## src/rtl/mb_bus_master.sv

```systemverilog
// Single-word bus initiator for the MicroBlaze-style slave bus; polls the status hold flags before data-window accesses.
// Optional timeouts on polls and acks are compiled in with `define MB_MASTER_TIMEOUT_EN.
module mb_bus_master #(
  parameter logic [31:0] STATUS_ADDR = 32'h80F00004,
  parameter int          POLL_LIMIT  = 1024,
  parameter int          ACK_LIMIT   = 16
) (
  input  logic        MB_CLK,
  input  logic        MB_RESET,
  input  logic        CMD_VALID,
  output logic        CMD_READY,
  input  logic        CMD_RNW,
  input  logic [31:0] CMD_ADDR,
  input  logic [31:0] CMD_WDATA,
  output logic        RSP_VALID,
  output logic [31:0] RSP_RDATA,
  output logic        RSP_ERR,
  output logic        BUSY,
  output logic [31:0] MB_ADRESS,
  output logic        MB_CS,
  output logic        MB_RNW,
  output logic [31:0] MB_DATA_IN,
  input  logic [31:0] MB_DATA_OUT,
  input  logic        MB_RD_ACK
);

  typedef enum logic [2:0] {IDLE, POLL_ISSUE, POLL_WAIT, ACCESS, RD_WAIT, RESP} state_t;
  typedef enum logic [1:0] {PC_NONE, PC_WR, PC_RD} poll_t;

  typedef struct packed {
    logic        rnw;
    logic [31:0] addr;
    logic [31:0] wdata;
    poll_t       pclass;
  } cmd_t;

  state_t state, state_nxt;
  cmd_t   cmd_in, cmd_q, cmd_cur;
  logic   hold_bit;
  logic   poll_exh, ack_tmo;

  always_comb begin
    cmd_in.rnw    = CMD_RNW;
    cmd_in.addr   = CMD_ADDR;
    cmd_in.wdata  = CMD_WDATA;
    cmd_in.pclass = PC_NONE;
    if (!CMD_RNW && CMD_ADDR >= 32'h8000_0000 && CMD_ADDR < 32'h8080_0000)
      cmd_in.pclass = PC_WR;
    else if (CMD_RNW && CMD_ADDR >= 32'h8080_0000 && CMD_ADDR < 32'h80F0_0000)
      cmd_in.pclass = PC_RD;
  end

  // A NONE-class command issues its access on the accept edge, before cmd_q is loaded.
  assign cmd_cur   = (state == IDLE) ? cmd_in : cmd_q;
  assign hold_bit  = (cmd_q.pclass == PC_WR) ? MB_DATA_OUT[1] : MB_DATA_OUT[0];
  assign CMD_READY = (state == IDLE);
  assign BUSY      = (state != IDLE);

  always_comb begin
    state_nxt = state;
    case (state)
      IDLE:       if (CMD_VALID) state_nxt = (cmd_in.pclass == PC_NONE) ? ACCESS : POLL_ISSUE;
      POLL_ISSUE: state_nxt = POLL_WAIT;
      POLL_WAIT: begin
        if (MB_RD_ACK) begin
          if (!hold_bit)    state_nxt = ACCESS;
          else if (poll_exh) state_nxt = RESP;
          else              state_nxt = POLL_ISSUE;
        end else if (ack_tmo) begin
          state_nxt = RESP;
        end
      end
      ACCESS:     state_nxt = cmd_q.rnw ? RD_WAIT : RESP;
      RD_WAIT:    if (MB_RD_ACK || ack_tmo) state_nxt = RESP;
      RESP:       state_nxt = IDLE;
      default:    state_nxt = IDLE;
    endcase
  end

  // Bus and response outputs are registered from the next state so they line up with it.
  always_ff @(posedge MB_CLK or posedge MB_RESET) begin
    if (MB_RESET) begin
      state      <= IDLE;
      cmd_q      <= '0;
      MB_CS      <= 1'b0;
      MB_RNW     <= 1'b1;
      MB_ADRESS  <= '0;
      MB_DATA_IN <= '0;
      RSP_VALID  <= 1'b0;
      RSP_RDATA  <= '0;
    end else begin
      state <= state_nxt;
      if (state == IDLE && CMD_VALID) cmd_q <= cmd_in;
      MB_CS <= (state_nxt == POLL_ISSUE) || (state_nxt == ACCESS);
      if (state_nxt == POLL_ISSUE) begin
        MB_RNW    <= 1'b1;
        MB_ADRESS <= STATUS_ADDR;
      end else if (state_nxt == ACCESS) begin
        MB_RNW     <= cmd_cur.rnw;
        MB_ADRESS  <= cmd_cur.addr;
        MB_DATA_IN <= cmd_cur.wdata;
      end
      RSP_VALID <= (state_nxt == RESP);
      if (state_nxt == RESP)
        RSP_RDATA <= (state == RD_WAIT && MB_RD_ACK) ? MB_DATA_OUT : 32'h0;
    end
  end

`ifdef MB_MASTER_TIMEOUT_EN
  localparam int PW = $clog2(POLL_LIMIT + 1);
  localparam int AW = $clog2(ACK_LIMIT + 1);

  logic [PW-1:0] poll_cnt;
  logic [AW-1:0] wait_cnt;
  logic          err_nxt, rsp_err_q;

  assign poll_exh = (poll_cnt >= PW'(POLL_LIMIT));
  assign ack_tmo  = (wait_cnt >= AW'(ACK_LIMIT - 1));
  assign err_nxt  = (state == POLL_WAIT && ((MB_RD_ACK && hold_bit && poll_exh) || (!MB_RD_ACK && ack_tmo)))
                 || (state == RD_WAIT && !MB_RD_ACK && ack_tmo);
  assign RSP_ERR  = rsp_err_q;

  always_ff @(posedge MB_CLK or posedge MB_RESET) begin
    if (MB_RESET) begin
      poll_cnt  <= '0;
      wait_cnt  <= '0;
      rsp_err_q <= 1'b0;
    end else begin
      if (state_nxt == POLL_ISSUE)
        poll_cnt <= (state == IDLE) ? PW'(1) : poll_cnt + 1'b1;
      else if (state == IDLE)
        poll_cnt <= '0;
      // Counts silent cycles within one wait; any state change restarts it.
      if ((state == POLL_WAIT || state == RD_WAIT) && state_nxt == state)
        wait_cnt <= wait_cnt + 1'b1;
      else
        wait_cnt <= '0;
      if (state_nxt == RESP) rsp_err_q <= err_nxt;
    end
  end
`else
  assign poll_exh = 1'b0;
  assign ack_tmo  = 1'b0;
  assign RSP_ERR  = 1'b0;
`endif

endmodule
```

## config.mk

```make
export PLATFORM = asap7
export DESIGN_NAME = mb_bus_master
export DESIGN_NICKNAME = d
export VERILOG_FILES = /design/src/rtl/mb_bus_master.sv
export SDC_FILE = /design/constraint.sdc
export NUM_CORES = 1
export LEC_CHECK = 0
export BUFFER_PORTS_ARGS = -buffer_cell BUFx2_ASAP7_75t_R
export CAP_MARGIN = 20
export CORE_MARGIN = 2
export CORE_UTILIZATION = 45
export CORNER = WC
export CTS_CLUSTER_SIZE = 12
export DETAILED_ROUTE_END_ITERATION = 10
export GPL_TIMING_DRIVEN = 1
export PLACE_DENSITY = 0.69
export SLEW_MARGIN = 40
export SYNTH_ARGS = -nofsm -noshare
export SYNTH_HDL_FRONTEND = slang
export SYNTH_SLANG_ARGS = --single-unit
```

## constraint.sdc

```tcl
# times in ps, capacitances in fF
create_clock -name MB_CLK -period 1150 [get_ports MB_CLK]
set_clock_uncertainty 20 [all_clocks]
set_input_delay 57.5 -clock MB_CLK [delete_from_list [all_inputs] [get_ports MB_CLK]]
set_output_delay 57.5 -clock MB_CLK [all_outputs]
set_load 0.5 [all_outputs]
```

## asap7_excerpts/config.mk

```make
# Excerpt of asap7/config.mk
# The design's config.mk overrides what is set with ?=.
export DONT_USE_CELLS          = *x1p*_ASAP7* *xp*_ASAP7*
export DONT_USE_CELLS          += SDF* ICG*
export MIN_ROUTING_LAYER       ?= M2
export MIN_CLK_ROUTING_LAYER   ?= M4
export MAX_ROUTING_LAYER       ?= M7
```

## asap7_excerpts/tech.lef

```lef
# Excerpt of asap7/lef/asap7_tech_1x_201209.lef
LAYER M2
  TYPE ROUTING ;
  DIRECTION HORIZONTAL ;
  WIDTH 0.018 ;
  PITCH 0.045 0.036 ;
END M2
LAYER M3
  TYPE ROUTING ;
  DIRECTION VERTICAL ;
  PITCH 0.036 ;
  WIDTH 0.018 ;
END M3
LAYER M4
  TYPE ROUTING ;
  DIRECTION HORIZONTAL ;
  PITCH 0.048 ;
  WIDTH 0.024 ;
END M4
LAYER M5
  TYPE ROUTING ;
  DIRECTION VERTICAL ;
  PITCH 0.048 ;
  WIDTH 0.024 ;
END M5
LAYER M6
  TYPE ROUTING ;
  DIRECTION HORIZONTAL ;
  PITCH 0.064 ;
  WIDTH 0.032 ;
END M6
LAYER M7
  TYPE ROUTING ;
  DIRECTION VERTICAL ;
  PITCH 0.064 ;
  WIDTH 0.032 ;
  TYPE ROUTING ;
  DIRECTION VERTICAL ;
END M7
# Excerpt of asap7/lef/asap7sc7p5t_28_R_1x_220121a.lef
SITE asap7sc7p5t
  CLASS CORE ;
  SIZE 0.054 BY 0.270 ;
END asap7sc7p5t
```

## asap7_excerpts/setRC.tcl

```tcl
# Excerpt of asap7/setRC.tcl
# Resistance in kohm and capacitance in fF, per um of wire. Final timing uses extracted values instead.
set_layer_rc -layer M2 -resistance 4.62311E-02 -capacitance 1.84542E-01
set_layer_rc -layer M3 -resistance 3.63251E-02 -capacitance 1.53955E-01
set_layer_rc -layer M4 -resistance 2.03083E-02 -capacitance 1.89434E-01
set_layer_rc -layer M5 -resistance 1.93005E-02 -capacitance 1.71593E-01
set_layer_rc -layer M6 -resistance 1.18619E-02 -capacitance 1.76146E-01
set_layer_rc -layer M7 -resistance 1.25311E-02 -capacitance 1.47030E-01
set_wire_rc -signal -resistance 3.23151E-02 -capacitance 1.73323E-01
set_wire_rc -clock -resistance 5.13971E-02 -capacitance 1.44549E-01
```

## asap7_excerpts/cells.lib

```liberty
/* Parts of the Liberty data used for synthesis and timing (excerpt, values as in the source). It
   holds, for a selection of cell families, the type with the most instances after synthesis. Some
   cells of the worst setup path after synthesis are included. Delay tables are given for some arcs
   of that path. Further tables are examples, with their first few index points only. Units and
   nominal conditions, the same in each file, are given once. Other cells, attributes and tables are
   omitted. */
/* asap7/lib/NLDM/asap7sc7p5t_AO_RVT_SS_nldm_211120.lib.gz */
library (asap7sc7p5t_AO_RVT_SS_nldm_211120) {
  delay_model : table_lookup;
  capacitive_load_unit (1,ff);
  leakage_power_unit : "1pW";
  time_unit : "1ps";
  voltage_unit : "1V";
  input_threshold_pct_fall : 50;
  input_threshold_pct_rise : 50;
  nom_temperature : 100;
  nom_voltage : 0.63;
  output_threshold_pct_fall : 50;
  output_threshold_pct_rise : 50;
  slew_lower_threshold_pct_fall : 10;
  slew_lower_threshold_pct_rise : 10;
  slew_upper_threshold_pct_fall : 90;
  slew_upper_threshold_pct_rise : 90;
  operating_conditions (PVT_0P63V_100C) {
    process : 1;
    temperature : 100;
    voltage : 0.63;
  }
  cell (AO22x1_ASAP7_75t_R) {
    area : 0.13122;
    leakage_power () {
      value : 1510.12;
    }
    pin (Y) {
      direction : output;
      function : "(A1 * A2) + (B1 * B2)";
    }
    pin (A1) {
      direction : input;
      capacitance : 0.347415;
    }
    pin (A2) {
      direction : input;
      capacitance : 0.380679;
    }
    pin (B1) {
      direction : input;
      capacitance : 0.36981;
    }
    pin (B2) {
      direction : input;
      capacitance : 0.395381;
    }
  }
}
/* asap7/lib/NLDM/asap7sc7p5t_INVBUF_RVT_SS_nldm_220122.lib.gz */
library (asap7sc7p5t_INVBUF_RVT_SS_nldm_211120) {
  lu_table_template (delay_template_7x7_x1) {
    variable_1 : input_net_transition;
    variable_2 : total_output_net_capacitance;
  }
  cell (BUFx2_ASAP7_75t_R) {
    area : 0.0729;
    pin (Y) {
      direction : output;
      function : "A";
      timing () {
        related_pin : "A";
        timing_sense : positive_unate;
        timing_type : combinational;
        cell_fall (delay_template_7x7_x1) {
          index_1 ("5, 10, 20, 40, 80, 160, 320");
          index_2 ("1.44, 2.88, 5.76, 11.52, 23.04, 46.08, 92.16");
          values ( \
            "27.6902, 32.3373, 40.2369, 54.6986, 82.7959, 138.678, 250.223", \
            "29.3422, 33.9744, 41.8852, 56.3616, 84.4575, 140.361, 251.908", \
            "32.9584, 37.607, 45.5072, 60.0092, 88.1342, 144.035, 255.588", \
            "39.9892, 44.6455, 52.5143, 66.8659, 94.9252, 150.788, 262.339", \
            "51.0861, 56.051, 64.2226, 78.8034, 106.827, 162.144, 273.686", \
            "65.5947, 71.0918, 79.6918, 94.6481, 122.853, 178.479, 288.892", \
            "84.2326, 90.3932, 99.7744, 115.247, 143.56, 199.475, 310.949" \
          );
        }
      }
    }
    pin (A) {
      direction : input;
      capacitance : 0.5065;
    }
  }
  cell (INVx1_ASAP7_75t_R) {
    area : 0.04374;
    leakage_power () {
      value : 707.158;
    }
    pin (Y) {
      direction : output;
      function : "!A";
    }
    pin (A) {
      direction : input;
      capacitance : 0.578766;
    }
  }
}
/* asap7/lib/NLDM/asap7sc7p5t_OA_RVT_SS_nldm_211120.lib.gz */
library (asap7sc7p5t_OA_RVT_SS_nldm_211120) {
  lu_table_template (delay_template_7x7_x1) {
    variable_1 : input_net_transition;
    variable_2 : total_output_net_capacitance;
  }
  cell (OA21x2_ASAP7_75t_R) {
    area : 0.10206;
    leakage_power () {
      value : 2495.68;
    }
    pin (Y) {
      direction : output;
      function : "(A1 * B) + (A2 * B)";
      timing () {
        related_pin : "A2";
        timing_sense : positive_unate;
        timing_type : combinational;
        cell_fall (delay_template_7x7_x1) {
          index_1 ("5, 10, 20, 40, 80, 160, 320");
          index_2 ("1.44, 2.88, 5.76, 11.52, 23.04, 46.08, 92.16");
          values ( \
            "36.3542, 41.6425, 50.3107, 65.4492, 93.8916, 149.887, 261.491", \
            "37.5115, 42.8057, 51.4947, 66.6282, 95.089, 151.069, 262.691", \
            "40.2472, 45.5464, 54.2292, 69.3836, 97.8438, 153.856, 265.462", \
            "46.4492, 51.7218, 60.1648, 75.3019, 103.77, 159.76, 271.35", \
            "56.8295, 62.3002, 71.2346, 86.4536, 114.849, 170.728, 282.341", \
            "70.5312, 76.339, 85.5369, 101.148, 129.934, 185.633, 297.183", \
            "88.6394, 95.0506, 104.884, 120.912, 149.792, 206.081, 318.103" \
          );
        }
      }
    }
    pin (A1) {
      direction : input;
      capacitance : 0.513005;
    }
    pin (A2) {
      direction : input;
      capacitance : 0.542924;
    }
    pin (B) {
      direction : input;
      capacitance : 0.531608;
    }
  }
}
/* asap7/lib/NLDM/asap7sc7p5t_SEQ_RVT_SS_nldm_220123.lib */
library (asap7sc7p5t_SEQ_RVT_SS_nldm_220123) {
  power_lut_template (passive_power_template_7x1) {
    variable_1 : input_transition_time;
  }
  cell (DFFASRHQNx1_ASAP7_75t_R) {
    area : 0.37908;
    leakage_power () {
      value : 4004.39;
    }
    pin (QN) {
      direction : output;
      function : "IQN";
    }
    pin (CLK) {
      direction : input;
      capacitance : 0.433982;
      internal_power () {
        when : "(!D * !RESETN * !SETN * !QN)";
        rise_power (passive_power_template_7x1) {
          index_1 ("5, 10");
          values ( \
            "0.212268, 0.210696" \
          );
        }
      }
    }
    pin (D) {
      direction : input;
      capacitance : 0.527811;
    }
    pin (RESETN) {
      direction : input;
      capacitance : 0.704025;
    }
    pin (SETN) {
      direction : input;
      capacitance : 1.02641;
    }
    ff (IQN,IQNN) {
      clear : "!SETN";
      clocked_on : "CLK";
      next_state : "!D";
      preset : "!RESETN";
    }
  }
}
/* asap7/lib/NLDM/asap7sc7p5t_SIMPLE_RVT_SS_nldm_211120.lib.gz */
library (asap7sc7p5t_SIMPLE_RVT_SS_nldm_211120) {
  lu_table_template (delay_template_7x7_x1) {
    variable_1 : input_net_transition;
    variable_2 : total_output_net_capacitance;
  }
  power_lut_template (power_template_7x7_x1) {
    variable_1 : input_transition_time;
    variable_2 : total_output_net_capacitance;
  }
  cell (AND4x2_ASAP7_75t_R) {
    area : 0.11664;
    pin (Y) {
      direction : output;
      function : "(A * B * C * D)";
      timing () {
        related_pin : "A";
        timing_sense : positive_unate;
        timing_type : combinational;
        cell_fall (delay_template_7x7_x1) {
          index_1 ("5, 10, 20, 40, 80, 160, 320");
          index_2 ("1.44, 2.88, 5.76, 11.52, 23.04, 46.08, 92.16");
          values ( \
            "24.4191, 28.8393, 36.485, 50.7783, 78.7861, 134.631, 246.128", \
            "26.1907, 30.6061, 38.4232, 52.6957, 80.7497, 136.528, 248.067", \
            "29.8949, 34.3044, 41.9712, 56.28, 84.3077, 140.136, 251.637", \
            "36.6954, 41.1213, 48.7992, 63.0922, 90.9217, 146.798, 258.316", \
            "46.3643, 51.1518, 59.1579, 73.5291, 101.588, 157.37, 268.874", \
            "58.5798, 63.8448, 72.2903, 87.0417, 115.225, 170.781, 282.2", \
            "72.9059, 79.0198, 88.2364, 103.42, 131.641, 187.264, 298.76" \
          );
        }
      }
    }
    pin (A) {
      direction : input;
      capacitance : 0.551918;
    }
    pin (B) {
      direction : input;
      capacitance : 0.510145;
    }
    pin (C) {
      direction : input;
      capacitance : 0.506516;
    }
    pin (D) {
      direction : input;
      capacitance : 0.524189;
    }
  }
  cell (NAND2x1_ASAP7_75t_R) {
    area : 0.08748;
    leakage_power () {
      value : 1019.9;
    }
    pin (Y) {
      direction : output;
      function : "(!A) + (!B)";
      internal_power () {
        related_pin : "B";
        rise_power (power_template_7x7_x1) {
          index_1 ("5, 10, 20");
          index_2 ("0.72, 1.44");
          values ( \
            "0.154834, 0.159677", \
            "0.148475, 0.154539", \
            "0.143537, 0.146808" \
          );
        }
      }
    }
    pin (A) {
      direction : input;
      capacitance : 0.924899;
    }
    pin (B) {
      direction : input;
      capacitance : 0.924444;
    }
  }
}
```

Yosys cells after proc, flatten, opt, wreduce, memory -nomap -nowiden
Index checks and enable logic that the tools add are counted.
- register bits: 169
- input port bits: 101
- output and inout bits: 102
- word-level logic and storage cells: 53
- order comparisons: 4
- equal/unequal tests: 8
- multiplexer cells: 16
- bitwise operators: 1
- reductions and logical operators: 13
- operators by type and width (cell ; number):
    $mux W32 ; 3
    $mux W67 ; 1
    $ge A32 B32 Y1 const B ; 2
    $lt A32 B32 Y1 const B ; 2
    $pmux W3 S5 ; 1
    $eq A3 B2 Y1 const B ; 3
    $mux W3 ; 3
    $mux W2 ; 4
    $eq A3 B1 Y1 const B ; 2
    $eq A3 B3 Y1 const B ; 2
    $logic_and A1 B1 Y1 ; 6
    $mux W1 ; 4
    $logic_not A3 Y1 ; 1
    $reduce_bool A3 Y1 ; 1
    $eq A2 B1 Y1 const B ; 1
    $logic_not A2 Y1 ; 1
    $reduce_and A2 Y1 ; 1
    $reduce_bool A2 Y1 ; 1
    $logic_not A1 Y1 ; 1
    $logic_or A1 B1 Y1 ; 1
    $not A1 Y1 ; 1

Logic depth before layout (Yosys ltp)
- word-level depth: 12
- gate-level depth with buffers: 9
- depth with buffers taken out: 6

Worst setup path after synthesis
Ideal clock, no wire load.
- kind: register to register
- start: register state[2]
- end: register MB_DATA_IN[0]
- data arrival time: 421.5 ps
- setup slack: 669.4 ps
- cell stages (with the launch flop): 9
- buffers on the path: 3
- clock period less this slack: 480.6 ps
- path through: DFFASRHQNx1 -> BUFx2 -> AND4x2 -> OA211x2 -> AO221x2 -> OA21x2 -> BUFx12f -> BUFx12f -> OAI22x1
- word-level cells in the longest chain between the ends: 5
- elaborated cells between the ends (all ways): 14
- those cells by class: eq/ne (6); mux (5); bitwise (1); reduce/logical (2)
- ends and longest elaborated chain (what ; RTL line ; text):
    from (decl) ; 37 ; state_t state, state_nxt;
    from (signal assigned) ; 92 ; state <= state_nxt;
    $eq A3 B3 Y1, or another cell as far along ; 61 ; case (state)
    $pmux W3 S5 ; 61 ;
    $eq A3 B1 Y1 ; 95 ; if (state_nxt == POLL_ISSUE) begin
    $not A1 Y1 (no source line) ; - ;
    $reduce_and A2 Y1 (no source line) ; - ;
    to (signal assigned) ; 101 ; MB_DATA_IN <= cmd_cur.wdata;
    to (decl) ; 22 ; output logic [31:0] MB_DATA_IN,
Parallel ways exist; a longest one is shown, timed or not.
A chain may end at the register's enable or synchronous reset.

Worst setup path in the final report
- start: register state[1]
- end: register MB_DATA_IN[2]
The elaborated chain is that of the path after synthesis.

The excerpt's cells in the synthesized netlist
- cells by type (cell type ; number ; area of all instances (um^2)):
    DFFASRHQNx1 ; 169 ; 64.065
    INVx1 ; 108 ; 4.724
    NAND2x1 ; 98 ; 8.573
    OA21x2 ; 67 ; 6.838
    AO22x1 ; 58 ; 7.611
    BUFx2 ; 48 ; 3.499
    AND4x2 ; 1 ; 0.117
    types not in the excerpt (27) ; 225 ; 24.334
    total ; 774 ; 119.760

Slew, load and delay along the worst setup path after synthesis
Ideal clock, no wire load.
- kind: register to register
- launch clock arrival: 0.0 ps
- arcs (cell type ; arc ; edges ; input transition (ps) ; fanout ; load capacitance (fF) ; cell delay (ps)):
    DFFASRHQNx1 ; CLK to QN ; rise to fall ; 0.0 ; 1 ; 0.51 ; 75.7
    BUFx2 ; A to Y ; fall to fall ; 32.1 ; 7 ; 5.04 ; 47.8
    AND4x2 ; A to Y ; fall to fall ; 32.3 ; 6 ; 3.86 ; 41.1
    OA211x2 ; C to Y ; fall to fall ; 25.6 ; 3 ; 1.80 ; 63.9
    AO221x2 ; C to Y ; fall to fall ; 26.3 ; 6 ; 2.95 ; 66.4
    OA21x2 ; A2 to Y ; fall to fall ; 31.4 ; 1 ; 2.17 ; 46.5
    BUFx12f ; A to Y ; fall to fall ; 21.7 ; 5 ; 8.77 ; 31.5
    BUFx12f ; A to Y ; fall to fall ; 15.6 ; 10 ; 11.23 ; 30.8
    OAI22x1 ; A2 to Y ; fall to rise ; 17.7 ; 1 ; 0.53 ; 17.8
- data arrival time: 421.5 ps
- required time: 1090.8 ps
- setup slack: 669.4 ps

==> results.json <==
{
  "status": "finished clean",
  "final_cell_area_um2": 170.3,
  "overflow": 0,
  "p_clk_share_pct": 14.3,
  "crit_chain": "NAND2x1 -> OA21x2 -> OR2x4 -> BUFx12f -> INVx5 -> OA21x2 -> BUFx3 -> OAI22x1",
  "cts_tree": "built",
  "die_x_um": 20.31,
  "reg2reg_to": "MB_DATA_IN[2]",
  "hold_depth": 5,
  "preCtsSetupSlack_ps": 450.5,
  "drv_cap": 0,
  "seq_power_share_pct": 34.0,
  "async_flop_share_pct": 100.0,
  "io_pins": 203,
  "max_freq_ghz": 1.522,
  "period_share_pct": 57.13,
  "cts_root_buf": "BUFx4",
  "yosysSeqAreaShare_pct": 53.49,
  "die_h_um": 20.31,
  "yosysTopAreaCell": "DFFASRHQNx1",
  "finalCriticalPeriod_ps": 657.0,
  "routed_wirelength_um": 2952,
  "setup_viol": 0,
  "die_area_um2": 412.6,
  "holdPathEnd": "cmd_q[1]",
  "setup_slack_ps": 493.0,
  "syn_to_final_growth_pct": 42.22,
  "arrival_ps": 747,
  "vias": 9610,
  "drive_above_1_share_pct": 48.13,
  "grt_pass1_vias": 8851,
  "diodes": 0,
  "reg2reg_slack_ps": 493,
  "critPathSlowestCell": "DFFASRHQNx1",
  "drc": 0,
  "synth.most_common_cell": "DFFASRHQNx1",
  "start_util_pct": 46.25,
  "min_from": "CMD_RNW",
  "htreeDepth": 4,
  "final_antenna_net_count": 0,
  "synthCells": 774,
  "endpoint_kind": "flip-flop",
  "hpwl_um": 1919,
  "relSlewSlack_pct": 47.14,
  "final_max_slew_viol_count": 0,
  "power_density_nw_per_um2": 4677,
  "synth_common_cells": "DFFASRHQNx1 (169), INVx1 (108), NAND2x1 (98), OA21x2 (67), AO22x1 (58)",
  "critical_path.startpoint_type": "flip-flop",
  "synth_top_area_share_pct": 53.49,
  "synthFlopType": "DFFASRHQNx1",
  "netlist_top_cells_area": "DFFASRHQNx1 (53%), NAND2x1 (7.2%), AO22x1 (6.4%), OA21x2 (5.7%), INVx1 (3.9%)",
  "avgViaCountPerCell": 6.252,
  "grt_setup_unrepaired": "no",
  "required_ps": 1240,
  "reg2reg_depth": 8,
  "syn-cell-area_um2": 119.8,
  "leakage_nw": 1653,
  "core_area_um2": 258.9,
  "first_iter_violations": 228,
  "cts_max_path_buffers": 2,
  "rows": 59,
  "place_congestion": 0.5391,
  "ys_types": 34,
  "dpl_cell_area_um2": 141.6,
  "finalSetupTns_ps": 0,
  "numCtsBuffers": 17,
  "comb_power_share_pct": 51.7,
  "syn_avg_cell_area_um2": 0.1547,
  "postCtsHoldBufs": 252,
  "clk_pin_slew_ps": 24,
  "internal_power_mw": 0.5127,
  "cts_setup_buffers": 0,
  "fin_nets": 1507,
  "yosys_register_bits": 169,
  "final_hold_viol_count": 0,
  "clock-sinks": 169,
  "slowest_delay_ps": 139,
  "crit_top_cell": "OA21x2",
  "grt_pass1_wl_um": 4549,
  "p_sw_share_pct": 35.44,
  "crit_type": "flip-flop to flip-flop",
  "dr.pass1.iters": 4,
  "yosys_warnings": 1,
  "insertion_delay_ps": 124,
  "grt.total_usage_pct": 8.373,
  "hp-class": "input port to flip-flop",
  "cp_max_fo": 37,
  "power.switching_mw": 0.2823,
  "ir_drop_v": 0.002180,
  "tightest_slew_ps": 169.1,
  "ctsResizeCount": 0,
  "grt_start_max_net_pins": 77,
  "port_buffers": 201,
  "worstReg2RegStart": "state[1]",
  "wl_per_cell_um": 1.921
}
==> layout by cell type, fill, tap and decap left out, drive strengths merged <==
cell type  synthesis  final
OR2               35     35
AO22              58     58
NAND3              2      2
OR5                1      1
TIELO              1      1
CKINVDC            0      2
BUF               59    525
AOI211             2      2
OA21              67     67
OR3                1      1
OA211             32     32
OA22               2      2
AO21              41     41
DFFASRHQN        169    169
INV              110    119
AO221              1      1
NOR2              41     41
NAND2             98     98
AND4               2      2
OAI21              3      3
TIEHI              1    169
AOI21              5      5
OAI22             32     32
OR4                3      3
AND2               4      4
AND3               4      4
==> critical path, delay by kind of cell, from the launching register on <==
family	cells	cell delay [ps]
DFF	1	139
buffers and inverters	3	181
AOI/OAI and AO/OA	3	168
and+or+nand+nor	2	100
==> cell type report <==
cell class	count	area, um^2
clock inverter	11	1.443
sequential	169	64.06
tap	118	3.441
clock buffer	21	4.024
inverter	110	5.103
multi-input combinational	434	45.20
fill	1347	88.60
tie	170	7.436
timing repair buffer	504	39.61
==> metrics by stage <==
step           std cells  util [%]  hold WS (ps)  power (mW)
3_3_place_gp        1213     54.40         62.16      0.6200
4_1_cts             1503     63.89        -45.60      0.7815
5_1_grt             1537     65.78       0.07516      0.8291
2_1_floorplan        942         -         49.11      0.5639
6_report            1537     65.78         6.277      0.7966
3_5_place_dp        1219     54.68         63.09      0.6301
==> power groups by stage <==
stage / Sequential [mW] / Combinational (mW) / Clock, mW
2_1_floorplan: 0.268 / 0.296 / 0
3_3_place_gp: 0.272 / 0.348 / 0
3_5_place_dp: 0.273 / 0.357 / 0
4_1_cts: 0.270 / 0.395 / 0.116
5_1_grt: 0.274 / 0.435 / 0.120
6_report: 0.271 / 0.412 / 0.114
==> sequential cells by signal (all words and copies together) (netlist names) <==
signal	flops
MB_ADRESS	32
RSP_RDATA	32
RSP_VALID	1
cmd_q	67
MB_CS	1
MB_RNW	1
MB_DATA_IN	32
state	3
==> kinds of logic after synthesis <==
logic type,synth area share (%)
buf+inv,8.692
flops,53.49
compound gates,23.52
simple gates,14.22
other cells,0.07305
==> worst max path at each step <==
stage	start	endpoint	slack, ps	cells past startpoint
finish	state[1]	MB_DATA_IN[2]	493	8
global route	state[1]	MB_DATA_IN[6]	470	8
CTS	state[1]	MB_DATA_IN[2]	446	7
detailed placement	state[1]	MB_DATA_IN[2]	451	7
global placement	state[1]	MB_DATA_IN[9]	429	7
floorplan	MB_RESET	MB_RNW	47	1
==> per-layer routing <==
metal / GRT usage [%] / wire, um / up-vias
M1: - / - / 3647
M2: 18.01 / 1045 / 5266
M3: 16.99 / 1472 / 544
M4: 2.882 / 272 / 153
M5: 3.142 / 160 / 0
M6: 0 / 0 / 0
M7: 0 / 0 / -
Note: power is estimated with default switching activity, not from simulation.
